--- src/rtl/booth_algorithm_pkg.sv ---
// Shared definitions for the radix-2 Booth multiplier.
//   state_e        - control FSM states (IDLE, RUN, FINISH)
//   DEFAULT_WIDTH  - default operand width
//   product_width  - width of the signed product for a given operand width
package booth_algorithm_pkg;

    typedef enum logic [1:0] {
        IDLE   = 2'd0,
        RUN    = 2'd1,
        FINISH = 2'd2
    } state_e;

    localparam int unsigned DEFAULT_WIDTH = 4;

    function automatic int unsigned product_width(input int unsigned width);
        return 2 * width;
    endfunction

endpackage

--- src/rtl/booth_algorithm_booth_step.sv ---
// One radix-2 Booth iteration, purely combinational.
// Ports:
//   a_i   [WIDTH:0]   accumulator (one guard bit above the operand width)
//   qr_i  [WIDTH-1:0] multiplier shift register
//   qm1_i             bit shifted out of qr on the previous iteration
//   mr_i  [WIDTH:0]   sign-extended multiplicand
//   a_o, qr_o, qm1_o  next {A, QR, q_m1} after add/sub and arithmetic right shift
module booth_step
    import booth_algorithm_pkg::*;
#(
    parameter int unsigned WIDTH = DEFAULT_WIDTH
) (
    input  logic [WIDTH:0]   a_i,
    input  logic [WIDTH-1:0] qr_i,
    input  logic             qm1_i,
    input  logic [WIDTH:0]   mr_i,
    output logic [WIDTH:0]   a_o,
    output logic [WIDTH-1:0] qr_o,
    output logic             qm1_o
);

    logic [WIDTH:0] sum;

    always_comb begin
        sum = a_i;
        unique case ({qr_i[0], qm1_i})
            2'b01:   sum = a_i + mr_i;
            2'b10:   sum = a_i - mr_i;
            default: sum = a_i;
        endcase
    end

    // Arithmetic shift of the concatenation {sum, qr, q_m1} right by one.
    assign a_o   = {sum[WIDTH], sum[WIDTH:1]};
    assign qr_o  = {sum[0], qr_i[WIDTH-1:1]};
    assign qm1_o = qr_i[0];

endmodule

--- src/rtl/booth_algorithm.sv ---
// Sequential radix-2 Booth multiplier, one add/sub-and-shift step per clock.
// Ports:
//   clk     rising-edge clock
//   rst_n   asynchronous active-low reset
//   start   begin a multiply (only honoured in IDLE)
//   Q       signed multiplier, captured on the accepted start edge
//   M       signed multiplicand, captured on the accepted start edge
//   result  registered signed product, 2*WIDTH bits, held until the next FINISH
//   busy    high while an operation is in progress
//   done    one-cycle pulse when result has just been updated
module booth_algorithm
    import booth_algorithm_pkg::*;
#(
    parameter int unsigned WIDTH = DEFAULT_WIDTH
) (
    input  logic                              clk,
    input  logic                              rst_n,
    input  logic                              start,
    input  logic [WIDTH-1:0]                  Q,
    input  logic [WIDTH-1:0]                  M,
    output logic [product_width(WIDTH)-1:0]   result,
    output logic                              busy,
    output logic                              done
);

    localparam int unsigned CntW = $clog2(WIDTH + 1);
    localparam int unsigned PW   = product_width(WIDTH);

    state_e           state_q, state_d;
    logic [WIDTH:0]   a_q, a_d;
    logic [WIDTH-1:0] qr_q, qr_d;
    logic             qm1_q, qm1_d;
    logic [WIDTH:0]   mr_q, mr_d;
    logic [CntW-1:0]  count_q, count_d;
    logic [PW-1:0]    result_q, result_d;
    logic             busy_q, busy_d;
    logic             done_q, done_d;

    logic [WIDTH:0]   step_a;
    logic [WIDTH-1:0] step_qr;
    logic             step_qm1;

    booth_step #(
        .WIDTH (WIDTH)
    ) u_booth_step (
        .a_i   (a_q),
        .qr_i  (qr_q),
        .qm1_i (qm1_q),
        .mr_i  (mr_q),
        .a_o   (step_a),
        .qr_o  (step_qr),
        .qm1_o (step_qm1)
    );

    always_comb begin
        state_d  = state_q;
        a_d      = a_q;
        qr_d     = qr_q;
        qm1_d    = qm1_q;
        mr_d     = mr_q;
        count_d  = count_q;
        result_d = result_q;
        busy_d   = busy_q;
        done_d   = 1'b0;

        unique case (state_q)
            IDLE: begin
                if (start) begin
                    a_d     = '0;
                    qr_d    = Q;
                    qm1_d   = 1'b0;
                    // Guard bit keeps A - MR exact for the most-negative multiplicand.
                    mr_d    = {M[WIDTH-1], M};
                    count_d = CntW'(WIDTH);
                    busy_d  = 1'b1;
                    state_d = RUN;
                end
            end
            RUN: begin
                a_d     = step_a;
                qr_d    = step_qr;
                qm1_d   = step_qm1;
                count_d = count_q - CntW'(1);
                if (count_q == CntW'(1)) begin
                    state_d = FINISH;
                end
            end
            FINISH: begin
                result_d = {a_q[WIDTH-1:0], qr_q};
                done_d   = 1'b1;
                busy_d   = 1'b0;
                state_d  = IDLE;
            end
            default: begin
                state_d = IDLE;
                busy_d  = 1'b0;
            end
        endcase
    end

    always_ff @(posedge clk or negedge rst_n) begin
        if (!rst_n) begin
            state_q  <= IDLE;
            a_q      <= '0;
            qr_q     <= '0;
            qm1_q    <= 1'b0;
            mr_q     <= '0;
            count_q  <= '0;
            result_q <= '0;
            busy_q   <= 1'b0;
            done_q   <= 1'b0;
        end else begin
            state_q  <= state_d;
            a_q      <= a_d;
            qr_q     <= qr_d;
            qm1_q    <= qm1_d;
            mr_q     <= mr_d;
            count_q  <= count_d;
            result_q <= result_d;
            busy_q   <= busy_d;
            done_q   <= done_d;
        end
    end

    assign result = result_q;
    assign busy   = busy_q;
    assign done   = done_q;

endmodule

--- config.mk ---
export PLATFORM = asap7
export DESIGN_NAME = booth_algorithm
export DESIGN_NICKNAME = d
export VERILOG_FILES = /design/src/rtl/booth_algorithm_pkg.sv /design/src/rtl/booth_algorithm_booth_step.sv /design/src/rtl/booth_algorithm.sv
export SDC_FILE = /design/constraint.sdc
export NUM_CORES = 1
export LEC_CHECK = 0
export BUFFER_PORTS_ARGS = -buffer_cell BUFx2_ASAP7_75t_R
export CORE_ASPECT_RATIO = 1.1
export CORE_MARGIN = 1
export CORE_UTILIZATION = 47
export CORNER = TC
export DETAILED_ROUTE_END_ITERATION = 7
export PLACE_DENSITY_LB_ADDON = 0.2
export SYNTH_ARGS = -nofsm -noshare
export SYNTH_HDL_FRONTEND = slang
export SYNTH_SLANG_ARGS = --single-unit
--- constraint.sdc ---
# times in ps, capacitances in fF
create_clock -name clk -period 570 [get_ports clk]
set_input_delay 85.5 -clock clk [delete_from_list [all_inputs] [get_ports clk]]
set_output_delay 85.5 -clock clk [all_outputs]
set_load 1 [all_outputs]
--- asap7_excerpts/config.mk ---
# Excerpt of asap7/config.mk
# A value set with ?= is a default, which the design's own settings replace.
export DONT_USE_CELLS          = *x1p*_ASAP7* *xp*_ASAP7*
export DONT_USE_CELLS          += SDF* ICG*
export IO_PLACER_H             ?= M4
export IO_PLACER_V             ?= M5
export PLACE_DENSITY ?= 0.60
export MIN_ROUTING_LAYER       ?= M2
export MIN_CLK_ROUTING_LAYER   ?= M4
export MAX_ROUTING_LAYER       ?= M7
--- asap7_excerpts/tech.lef ---
# Excerpt of asap7/lef/asap7_tech_1x_201209.lef
LAYER M1
  TYPE ROUTING ;
  DIRECTION VERTICAL ;
  PITCH 0.036 ;
  WIDTH 0.018 ;
END M1
LAYER M2
  TYPE ROUTING ;
  DIRECTION HORIZONTAL ;
  WIDTH 0.018 ;
  PITCH 0.045 0.036 ;
END M2
LAYER M3
  TYPE ROUTING ;
  DIRECTION VERTICAL ;
  PITCH 0.036 ;
  WIDTH 0.018 ;
END M3
LAYER M4
  TYPE ROUTING ;
  DIRECTION HORIZONTAL ;
  PITCH 0.048 ;
  WIDTH 0.024 ;
END M4
LAYER M5
  TYPE ROUTING ;
  DIRECTION VERTICAL ;
  PITCH 0.048 ;
  WIDTH 0.024 ;
END M5
LAYER M6
  TYPE ROUTING ;
  DIRECTION HORIZONTAL ;
  PITCH 0.064 ;
  WIDTH 0.032 ;
END M6
LAYER M7
  TYPE ROUTING ;
  DIRECTION VERTICAL ;
  PITCH 0.064 ;
  WIDTH 0.032 ;
  TYPE ROUTING ;
  DIRECTION VERTICAL ;
END M7
# Excerpt of asap7/lef/asap7sc7p5t_28_R_1x_220121a.lef
SITE asap7sc7p5t
  CLASS CORE ;
  SIZE 0.054 BY 0.270 ;
END asap7sc7p5t
--- asap7_excerpts/setRC.tcl ---
# Excerpt of asap7/setRC.tcl
# kohm/um and fF/um, for estimates until the routed wires are extracted.
set_layer_rc -layer M2 -resistance 4.62311E-02 -capacitance 1.84542E-01
set_layer_rc -layer M3 -resistance 3.63251E-02 -capacitance 1.53955E-01
set_layer_rc -layer M4 -resistance 2.03083E-02 -capacitance 1.89434E-01
set_layer_rc -layer M5 -resistance 1.93005E-02 -capacitance 1.71593E-01
set_layer_rc -layer M6 -resistance 1.18619E-02 -capacitance 1.76146E-01
set_layer_rc -layer M7 -resistance 1.25311E-02 -capacitance 1.47030E-01
set_wire_rc -signal -resistance 3.23151E-02 -capacitance 1.73323E-01
set_wire_rc -clock -resistance 5.13971E-02 -capacitance 1.44549E-01
--- asap7_excerpts/cells.lib ---
/* An excerpt, not the whole library; the values are those that the flow read. It holds, for a
   selection of cell families, the type with the most instances after synthesis of run 1. It also
   covers part of the worst setup path after synthesis of run 1. Some of that path's arcs have their
   delay table, with only the index points near the path's slews and loads. Where several tables fit
   an arc's edges, the slowest sets its delay; tables that set no delay on this path are left out.
   All files have the units and conditions of the first. Other cells, attributes and tables are
   omitted. */
/* asap7/lib/NLDM/asap7sc7p5t_AO_RVT_TT_nldm_211120.lib.gz */
library (asap7sc7p5t_AO_RVT_TT_nldm_211120) {
  delay_model : table_lookup;
  capacitive_load_unit (1,ff);
  leakage_power_unit : "1pW";
  time_unit : "1ps";
  voltage_unit : "1V";
  input_threshold_pct_fall : 50;
  input_threshold_pct_rise : 50;
  nom_temperature : 25;
  nom_voltage : 0.7;
  output_threshold_pct_fall : 50;
  output_threshold_pct_rise : 50;
  slew_lower_threshold_pct_fall : 10;
  slew_lower_threshold_pct_rise : 10;
  slew_upper_threshold_pct_fall : 90;
  slew_upper_threshold_pct_rise : 90;
  operating_conditions (PVT_0P7V_25C) {
    process : 1;
    temperature : 25;
    voltage : 0.7;
  }
  lu_table_template (delay_template_7x7_x1) {
    variable_1 : input_net_transition;
    variable_2 : total_output_net_capacitance;
  }
  cell (AO21x1_ASAP7_75t_R) {
    area : 0.08748;
    pin (Y) {
      direction : output;
      function : "(A1 * A2) + (B)";
      timing () {
        related_pin : "A2";
        timing_sense : positive_unate;
        timing_type : combinational;
        cell_fall (delay_template_7x7_x1) {
          index_1 ("10, 20");
          index_2 ("0.72, 1.44, 2.88");
          values ( \
            "20.3209, 23.341, 28.467", \
            "23.3386, 26.3504, 31.5679" \
          );
        }
      }
    }
    pin (A1) {
      direction : input;
      capacitance : 0.556025;
    }
    pin (A2) {
      direction : input;
      capacitance : 0.57002;
    }
    pin (B) {
      direction : input;
      capacitance : 0.570737;
    }
  }
}
/* asap7/lib/NLDM/asap7sc7p5t_INVBUF_RVT_TT_nldm_220122.lib.gz */
library (asap7sc7p5t_INVBUF_RVT_TT_nldm_211120) {
  cell (INVx1_ASAP7_75t_R) {
    area : 0.04374;
    leakage_power () {
      value : 51.1588;
    }
    pin (Y) {
      direction : output;
      function : "!A";
    }
    pin (A) {
      direction : input;
      capacitance : 0.619928;
    }
  }
}
/* asap7/lib/NLDM/asap7sc7p5t_OA_RVT_TT_nldm_211120.lib.gz */
library (asap7sc7p5t_OA_RVT_TT_nldm_211120) {
  lu_table_template (delay_template_7x7_x1) {
    variable_1 : input_net_transition;
    variable_2 : total_output_net_capacitance;
  }
  cell (OA21x2_ASAP7_75t_R) {
    area : 0.10206;
    leakage_power () {
      value : 177.822;
    }
    pin (Y) {
      direction : output;
      function : "(A1 * B) + (A2 * B)";
    }
    pin (A1) {
      direction : input;
      capacitance : 0.554684;
    }
    pin (A2) {
      direction : input;
      capacitance : 0.584891;
    }
    pin (B) {
      direction : input;
      capacitance : 0.572654;
    }
  }
  cell (OAI22x1_ASAP7_75t_R) {
    area : 0.1458;
    pin (Y) {
      direction : output;
      function : "(!A1 * !A2) + (!B1 * !B2)";
      timing () {
        related_pin : "A2";
        timing_sense : negative_unate;
        timing_type : combinational;
        when : "(!A1 * B1 * !B2)";
        cell_rise (delay_template_7x7_x1) {
          index_1 ("5, 10, 20");
          index_2 ("0.72, 1.44");
          values ( \
            "10.2263, 13.2355", \
            "11.6709, 14.6971", \
            "14.684, 17.8365" \
          );
        }
      }
    }
    pin (A1) {
      direction : input;
      capacitance : 1.07027;
    }
    pin (A2) {
      direction : input;
      capacitance : 1.2082;
    }
    pin (B1) {
      direction : input;
      capacitance : 0.978748;
    }
    pin (B2) {
      direction : input;
      capacitance : 1.12179;
    }
  }
}
/* asap7/lib/NLDM/asap7sc7p5t_SEQ_RVT_TT_nldm_220123.lib */
library (asap7sc7p5t_SEQ_RVT_TT_nldm_220123) {
  cell (DFFASRHQNx1_ASAP7_75t_R) {
    area : 0.37908;
    leakage_power () {
      value : 288.555;
    }
    pin (QN) {
      direction : output;
      function : "IQN";
    }
    pin (CLK) {
      direction : input;
      capacitance : 0.462899;
    }
    pin (D) {
      direction : input;
      capacitance : 0.561679;
    }
    pin (RESETN) {
      direction : input;
      capacitance : 0.73979;
    }
    pin (SETN) {
      direction : input;
      capacitance : 1.07945;
    }
    ff (IQN,IQNN) {
      clear : "!SETN";
      clocked_on : "CLK";
      next_state : "!D";
      preset : "!RESETN";
    }
  }
}
/* asap7/lib/NLDM/asap7sc7p5t_SIMPLE_RVT_TT_nldm_211120.lib.gz */
library (asap7sc7p5t_SIMPLE_RVT_TT_nldm_211120) {
  lu_table_template (delay_template_7x7_x1) {
    variable_1 : input_net_transition;
    variable_2 : total_output_net_capacitance;
  }
  cell (FAx1_ASAP7_75t_R) {
    area : 0.20412;
    pin (CON) {
      direction : output;
      function : "(!A * !B) + (!A * !CI) + (!B * !CI)";
      timing () {
        related_pin : "B";
        timing_sense : negative_unate;
        timing_type : combinational;
        when : "(A * !CI)";
        cell_fall (delay_template_7x7_x1) {
          index_1 ("5, 10, 20");
          index_2 ("1.44, 2.88");
          values ( \
            "19.987, 28.323", \
            "21.5257, 29.8683", \
            "24.7767, 33.1976" \
          );
        }
      }
    }
    pin (SN) {
      direction : output;
      function : "(A * B * !CI) + (A * !B * CI) + (!A * B * CI) + (!A * !B * !CI)";
    }
    pin (A) {
      direction : input;
      capacitance : 1.82696;
    }
    pin (B) {
      direction : input;
      capacitance : 1.99671;
    }
    pin (CI) {
      direction : input;
      capacitance : 1.49446;
    }
  }
  cell (OR3x1_ASAP7_75t_R) {
    area : 0.08748;
    pin (Y) {
      direction : output;
      function : "(A) + (B) + (C)";
      timing () {
        related_pin : "A";
        timing_sense : positive_unate;
        timing_type : combinational;
        cell_fall (delay_template_7x7_x1) {
          index_1 ("20, 40");
          index_2 ("0.72, 1.44, 2.88");
          values ( \
            "29.6559, 33.2429, 39.1567", \
            "35.1281, 38.7962, 44.7739" \
          );
        }
      }
    }
    pin (A) {
      direction : input;
      capacitance : 0.591509;
    }
    pin (B) {
      direction : input;
      capacitance : 0.553062;
    }
    pin (C) {
      direction : input;
      capacitance : 0.553348;
    }
  }
  cell (XNOR2x2_ASAP7_75t_R) {
    area : 0.16038;
    pin (Y) {
      direction : output;
      function : "(A * B) + (!A * !B)";
      timing () {
        related_pin : "B";
        timing_sense : negative_unate;
        timing_type : combinational;
        when : "!A";
        cell_rise (delay_template_7x7_x1) {
          index_1 ("10, 20");
          index_2 ("1.44, 2.88, 5.76");
          values ( \
            "29.7374, 33.0178, 39.0257", \
            "32.7222, 36.0274, 42.0367" \
          );
        }
      }
    }
    pin (A) {
      direction : input;
      capacitance : 0.972655;
    }
    pin (B) {
      direction : input;
      capacitance : 0.940348;
    }
  }
}
### The excerpt's cells in the synthesized netlist of run 1

Instances and area
* DFFASRHQNx1: number 28, total area 10.614 um^2
* INVx1: number 22, total area 0.962 um^2
* OA21x2: number 15, total area 1.531 um^2
* AO21x1: number 12, total area 1.050 um^2
* OR3x1: number 9, total area 0.787 um^2
* XNOR2x2: number 3, total area 0.481 um^2
* FAx1: number 2, total area 0.408 um^2
* OAI22x1: number 2, total area 0.292 um^2
* other types (19): number 60, total area 6.124 um^2
* all cells: number 153, total area 22.249 um^2

### Worst setup path after synthesis of run 1, arc by arc

No wires, ideal clock.

* path kind: register -> register
* launch clock arrival: 0.0 ps

Arc by arc
* DFFASRHQNx1: pins CLK -> QN, edges rise -> rise, slew at the input 0.0 ps, load capacitance 4.92 fF, arc delay 73.2 ps, output arrival 73.2 ps
* INVx4: pins A -> Y, edges rise -> fall, slew at the input 56.2 ps, load capacitance 4.06 fF, arc delay 16.5 ps, output arrival 89.7 ps
* AO21x1: pins A2 -> Y, edges fall -> fall, slew at the input 18.6 ps, load capacitance 0.84 fF, arc delay 23.4 ps, output arrival 113.1 ps
* XNOR2x2: pins B -> Y, edges fall -> rise, slew at the input 11.6 ps, load capacitance 2.00 fF, arc delay 31.5 ps, output arrival 144.6 ps
* FAx1: pins B -> CON, edges rise -> fall, slew at the input 15.4 ps, load capacitance 2.47 fF, arc delay 29.3 ps, output arrival 173.9 ps
* FAx1: pins CI -> CON, edges fall -> rise, slew at the input 45.7 ps, load capacitance 0.62 fF, arc delay 29.9 ps, output arrival 203.8 ps
* INVx1: pins A -> Y, edges rise -> fall, slew at the input 41.0 ps, load capacitance 1.84 fF, arc delay 19.9 ps, output arrival 223.6 ps
* OR3x1: pins A -> Y, edges fall -> fall, slew at the input 22.0 ps, load capacitance 0.55 fF, arc delay 29.3 ps, output arrival 253.0 ps
* AO21x1: pins A1 -> Y, edges fall -> fall, slew at the input 11.3 ps, load capacitance 1.52 fF, arc delay 24.9 ps, output arrival 277.9 ps
* XNOR2x1: pins B -> Y, edges fall -> fall, slew at the input 15.2 ps, load capacitance 1.21 fF, arc delay 22.6 ps, output arrival 300.5 ps
* OAI22x1: pins A2 -> Y, edges fall -> rise, slew at the input 18.9 ps, load capacitance 0.56 fF, arc delay 13.7 ps, output arrival 314.2 ps

* data arrival time: 314.2 ps
* required time: 544.2 ps
* setup slack: 230.0 ps

==> flow_summary.toml, run 1 <==
[routing]
m4_length_um = 27
via_per_inst = 5.824
wl_per_cell_um = 1.376
ant_nets = 0
routed_wl_um = 344
m2_length_um = 126
drc = 0
drtPass1Iterations = 2
drt_iter0_markers = 22
wl_m3_um = 183
num_vias = 1456

[timing]
period_share_pct = 63.31
tns_ps = 0
drv_slew = 0
skew_ps = 4.778
slew_headroom_pct = 62.85
worstMarginPinSlew_ps = 118.9
period_minus_slack_ps = 360.9
hold_viol = 0
setup-violations-final = 0
fmax_mhz = 2771
rsz0062_at_grt = "false"
hold_ws_ps = 45.75

[synth]
syn_area_sq_um = 22.25
synth-seq-cells = 28
synth_comb_area_leader = "compound AO/OA/AOI/OAI gates"
synthAdderAreaFrac_pct = 1.835
yosysWarnings = 1
ys_seq_area_share_pct = 47.71
synth_compound_area_share_pct = 24.31
synth.avg_cell_area_sq_um = 0.1454
yosys.area_share.simple_pct = 14.94
ys_types = 27
synth_xor_area_share_pct = 3.735
postSynthCellCount = 153

[floorplanning]
die_w_um = 8.560
dieArea_sq_um = 78.89
initial_utilization_pct = 48.51
core-area_sq_um = 45.87
die_y_um = 9.216
fp-row-count = 26
io-pin-count = 21

[outcome]
status = "finished, final reports clean"

[worst_setup_path]
critPathBufInv = 2
cp.arrival_ps = 392
reg2reg_slack_ps = 209
required_ps = 602
critical_path.cell_chain = "INVx4, AO21x1, XNOR2x2, FAx1, FAx1, INVx1, OAI21x1, AO21x1, XNOR2x1, OAI22x1"
worstRegToRegCells = 10
timing.rr.end = "a_q[2]$_DFFE_PN0P_"
slowest_stage = "DFFASRHQNx1"
worst-setup-path-type = "reg2reg"
cp_top_family = "flip-flops"
critical_path.max_stage_delay_ps = 89
r2r-start = "qr_q[0]$_DFFE_PN0P_"
cp-start-kind = "flop"
crit_fanout = 7
endpoint_kind = "flop"

[global_routing]
gr-usage-all-layers_pct = 5.581
grt_pass1_vias = 1345
grt_max_degree = 29
grt_pass1_wl_um = 591
overflow = 0

[clock_network]
cts_buffers = 3
cts-hold-fix-buffers = 0
clkLatencyLatePin_ps = 50
cts_resized = 0
tritoncts = "done"
clk_pin_slew_ps = 45
clkSinkCount = 28
cts_setup_buffers = 0
root_buffer = "BUFx2"
clockBufferDepth = 2
htreeDepth = 1

[power_and_ir_drop]
power_leakage_nw = 15.24
ir_worst_vdd_mv = 2.704
p_per_area_nw_per_um2 = 14500

[job]
max-cap-violations = 0

[worst_hold_path]
min-delay-path-class = "in2async"

[placement]
post-dp-hpwl_um = 267.9
place_congestion = 0.4875
numPortBuffers = 20

[final_layout]
antennaDiodeCount = 0
fill_cells = 253
syn_to_final_growth_pct = 18.15
fin_nets = 212
drive_gt1_share_pct = 28.28
final_cell_mix = "DFFASRHQNx1 (28), TIEHIx1 (28), BUFx2 (23)"
==> kinds of logic after synthesis <==
family,Yosys count
compound gates,49
xor+xnor,5
fa+ha+maj,2
buf+inv,30
flops,28
other cells,1
simple gates,38
==> report_power, final <==
| part | internal, W | switching (W) | total (W) |
|---|---|---|---|
| logic | 0.000115 | 0.000107 | 0.000222 |
| registers | 0.000101 | 0.0000310 | 0.000132 |
| clock network | 0.0000114 | 0.0000165 | 0.0000278 |
| total | 0.000227 | 0.000154 | 0.000381 |
==> flip-flops by register name (all words and copies together), names as in the netlist <==
| register | cells |
|---|---|
| count_q | 3 |
| mr_q | 4 |
| qr_q | 4 |
| state_q | 2 |
| a_q | 4 |
| result | 8 |
| busy | 1 |
| qm1_q | 1 |
| done | 1 |
==> how the worst max path moves through the flow <==
stage                                    end  slack (ps)                start  cells after the start
after floorplan           a_q[2]$_DFFE_PN0P_         230  qr_q[0]$_DFFE_PN0P_                     10
after global placement    a_q[2]$_DFFE_PN0P_         225  qr_q[0]$_DFFE_PN0P_                     10
after CTS                 a_q[2]$_DFFE_PN0P_         209  qr_q[0]$_DFFE_PN0P_                     10
after global routing      a_q[2]$_DFFE_PN0P_         195  qr_q[0]$_DFFE_PN0P_                     10
after detailed placement  a_q[2]$_DFFE_PN0P_         216  qr_q[0]$_DFFE_PN0P_                     10
final                     a_q[2]$_DFFE_PN0P_         209  qr_q[0]$_DFFE_PN0P_                     10
==> per-layer routing <==
metal	part of all wire (%)	up-vias	GRT usage, %
M1	-	564	-
M2	37	818	12.15
M3	53	64	11.86
M4	7.8	10	1.735
M5	2.3	0	1.235
M6	0	0	0
M7	0	-	0
==> cell usage after synthesis <==
| cell | number | area [sq um] |
|---|---|---|
| AND2x2 | 3 | 0.2624 |
| AND3x1 | 5 | 0.4374 |
| AO21x1 | 12 | 1.050 |
| AO22x2 | 1 | 0.1458 |
| AO32x1 | 3 | 0.3499 |
| AO33x2 | 1 | 0.1458 |
| AOI211x1 | 1 | 0.1750 |
| AOI21x1 | 3 | 0.3499 |
| AOI221x1 | 1 | 0.2041 |
| BUFx2 | 5 | 0.3645 |
| BUFx6f | 1 | 0.1458 |
| DFFASRHQNx1 | 28 | 10.61 |
| FAx1 | 2 | 0.4082 |
| INVx1 | 22 | 0.9623 |
| INVx2 | 1 | 0.05832 |
| INVx4 | 1 | 0.08748 |
| NAND2x1 | 13 | 1.137 |
| NOR2x1 | 5 | 0.4374 |
| OA211x2 | 4 | 0.4666 |
| OA21x2 | 15 | 1.531 |
| OAI21x1 | 6 | 0.6998 |
| OAI22x1 | 2 | 0.2916 |
| OR2x2 | 3 | 0.2624 |
| OR3x1 | 9 | 0.7873 |
| TIEHIx1 | 1 | 0.04374 |
| XNOR2x1 | 2 | 0.3499 |
| XNOR2x2 | 3 | 0.4811 |
==> stage by stage <==
step / setup WS [ps] / cell area, sq um / total power, W / cells / util, %
after detailed placement: 216.4 / 25.89 / 0.0003566 / 246 / 56.45
after global routing: 194.7 / 26.29 / 0.0003981 / 250 / 57.31
final: 209.1 / 26.29 / 0.0003812 / 250 / 57.31
after CTS: 208.7 / 26.29 / 0.0003836 / 250 / 57.31
after global placement: 224.7 / 25.89 / 0.0003523 / 246 / 56.45
after floorplan: 230.0 / 23.43 / 0.0003304 / 180 / -
==> layout make-up <==
cell class | count | area (sq um) | area share (%)
Sequential cell | 28 | 10.61 | 40.38
Multi-Input combinational cell | 94 | 9.973 | 37.94
Tap cell | 52 | 1.516 | 5.768
Timing Repair Buffer | 20 | 1.458 | 5.546
Tie cell | 28 | 1.225 | 4.659
Inverter | 24 | 1.108 | 4.215
Clock buffer | 4 | 0.3937 | 1.498
Note: power is estimated with default switching activity, not from simulation.
==> run 2, diff against run 1 <==
- clock period: 570 -> 349 ps (I/O delays scaled with it)
==> run 2 against run 1 <==
Core utilization increased by 1.1 points; clock power increased by 64%; sequential power increased by 53%; first-iteration DRC count increased by 36%; clock skew increased by 0.66 ps; non-clock buffer count increased by 6; critical path type unchanged; highest routed layer unchanged.
==> flow_summary.toml, run 2 (synthesis gave the netlist of run 1 again) <==
[outcome]
status = "finished, final reports clean"

[placement]
post-dp-hpwl_um = 272.9
numPortBuffers = 20
place_congestion = 0.4910

[clock_network]
clk_pin_slew_ps = 46
cts-hold-fix-buffers = 0
htreeDepth = 1
cts_resized = 0
cts_setup_buffers = 0
root_buffer = "BUFx2"
clkLatencyLatePin_ps = 51
cts_buffers = 3
clockBufferDepth = 2
tritoncts = "done"
clkSinkCount = 28

[worst_setup_path]
worst-setup-path-type = "reg2reg"
crit_fanout = 3
cp-start-kind = "flop"
critical_path.max_stage_delay_ps = 80
required_ps = 380
critical_path.cell_chain = "INVx4, AO21x1, XNOR2x2, FAx1, FAx1, INVx1, OAI21x1, AO21x1, XNOR2x1, OAI22x1"
cp.arrival_ps = 369
slowest_stage = "DFFASRHQNx1"
endpoint_kind = "flop"

[routing]
wl_m3_um = 194
num_vias = 1461
wl_per_cell_um = 1.391
drtPass1Iterations = 3
ant_nets = 0
drc = 0
m2_length_um = 125
via_per_inst = 5.707
drt_iter0_markers = 30
m4_length_um = 27
routed_wl_um = 356

[final_layout]
largest_reg_flops = 8
syn_to_final_growth_pct = 20.51
antennaDiodeCount = 0
finish.utilization_pct = 58.46
fin_nets = 218
drive_gt1_share_pct = 30.39
final_cell_mix = "DFFASRHQNx1 (28), TIEHIx1 (28), BUFx2 (23)"
fill_cells = 259

[floorplanning]
io-pin-count = 21
fp-row-count = 26
die_w_um = 8.560
die_y_um = 9.216
dieArea_sq_um = 78.89
core-area_sq_um = 45.87
initial_utilization_pct = 48.51

[timing]
slew_headroom_pct = 62.70
worstMarginPinSlew_ps = 119.4
period_share_pct = 96.70
rsz0062_at_grt = "false"
drv_slew = 0
tns_ps = 0
skew_ps = 5.442
setup-violations-final = 0
fmax_mhz = 2963
hold_viol = 0
period_minus_slack_ps = 337.5

[global_routing]
gr-usage-all-layers_pct = 5.828
grt_pass1_vias = 1424
grt_max_degree = 29
grt_pass1_wl_um = 607
overflow = 0

[power_and_ir_drop]
power_leakage_nw = 15.96
ir_worst_vdd_mv = 4.116
p_per_area_nw_per_um2 = 23830

[job]
max-cap-violations = 0

[worst_hold_path]
min-delay-path-class = "in2async"
==> run 2: report_power, final <==
group | total (W) | switching, W | internal, W
clock | 0.0000457 | 0.0000272 | 0.0000186
combinational | 0.000391 | 0.000192 | 0.000199
sequential | 0.000202 | 0.0000380 | 0.000164
total | 0.000639 | 0.000257 | 0.000382
==> run 2: layer usage <==
layer	global-route usage (%)	up-vias	part of all wire [%]
M1	-	576	-
M2	11.76	806	35
M3	12.73	69	54
M4	1.837	10	7.6
M5	1.879	0	2.5
M6	0	0	0
M7	0	-	0
==> run 2: per-stage QoR <==
| stage | total power [W] | worst slack (ps) | hold slack, ps | cells | cell area (sq um) |
|---|---|---|---|---|---|
| after global routing | 0.0006638 | 0.2942 | 9.737 | 256 | 26.81 |
| final | 0.0006389 | 11.53 | 11.43 | 256 | 26.81 |
| after floorplan | 0.0005396 | 9.036 | 31.19 | 180 | 23.43 |
| after CTS | 0.0006407 | 11.56 | 11.67 | 256 | 26.81 |
| after detailed placement | 0.0005968 | 19.70 | 62.03 | 252 | 26.42 |
| after global placement | 0.0005884 | 22.72 | 59.49 | 252 | 26.42 |
==> run 2: area by class of cell <==
cell class | instances | area (sq um) | share of cell area [%]
flip-flops and latches | 28 | 10.61 | 39.59
multi-input cells | 94 | 9.973 | 37.19
repair buffers | 26 | 1.983 | 7.395
well taps | 52 | 1.516 | 5.655
tie cells | 28 | 1.225 | 4.568
inverters | 24 | 1.108 | 4.133
clock buffers | 4 | 0.3937 | 1.468
==> run 2: final timing paths <==
path | start | endpoint | slack, ps | depth (start not counted)
max | qr_q[0]$_DFFE_PN0P_ | a_q[2]$_DFFE_PN0P_ | 12 | 10
min | rst_n | result[2]$_DFFE_PN0P_ | 11 | 1
max reg2reg | qr_q[0]$_DFFE_PN0P_ | a_q[2]$_DFFE_PN0P_ | 12 | 10
min reg2reg | count_q[1]$_DFFE_PN0P_ | count_q[1]$_DFFE_PN0P_ | 61 | 1
max in group asynchronous | rst_n | mr_q[2]$_DFFE_PN0P_ | 308 | 1
min in group clk | M[0] | mr_q[0]$_DFFE_PN0P_ | 13 | 2
==> run 2: worst max-delay path, delay by kind of cell (launching register included) <==
kind            cells  cell delay, ps
compound gates      4              73
flops               1              80
buf+inv             2              34
xor+xnor            2              61
fa+ha+maj           2              68
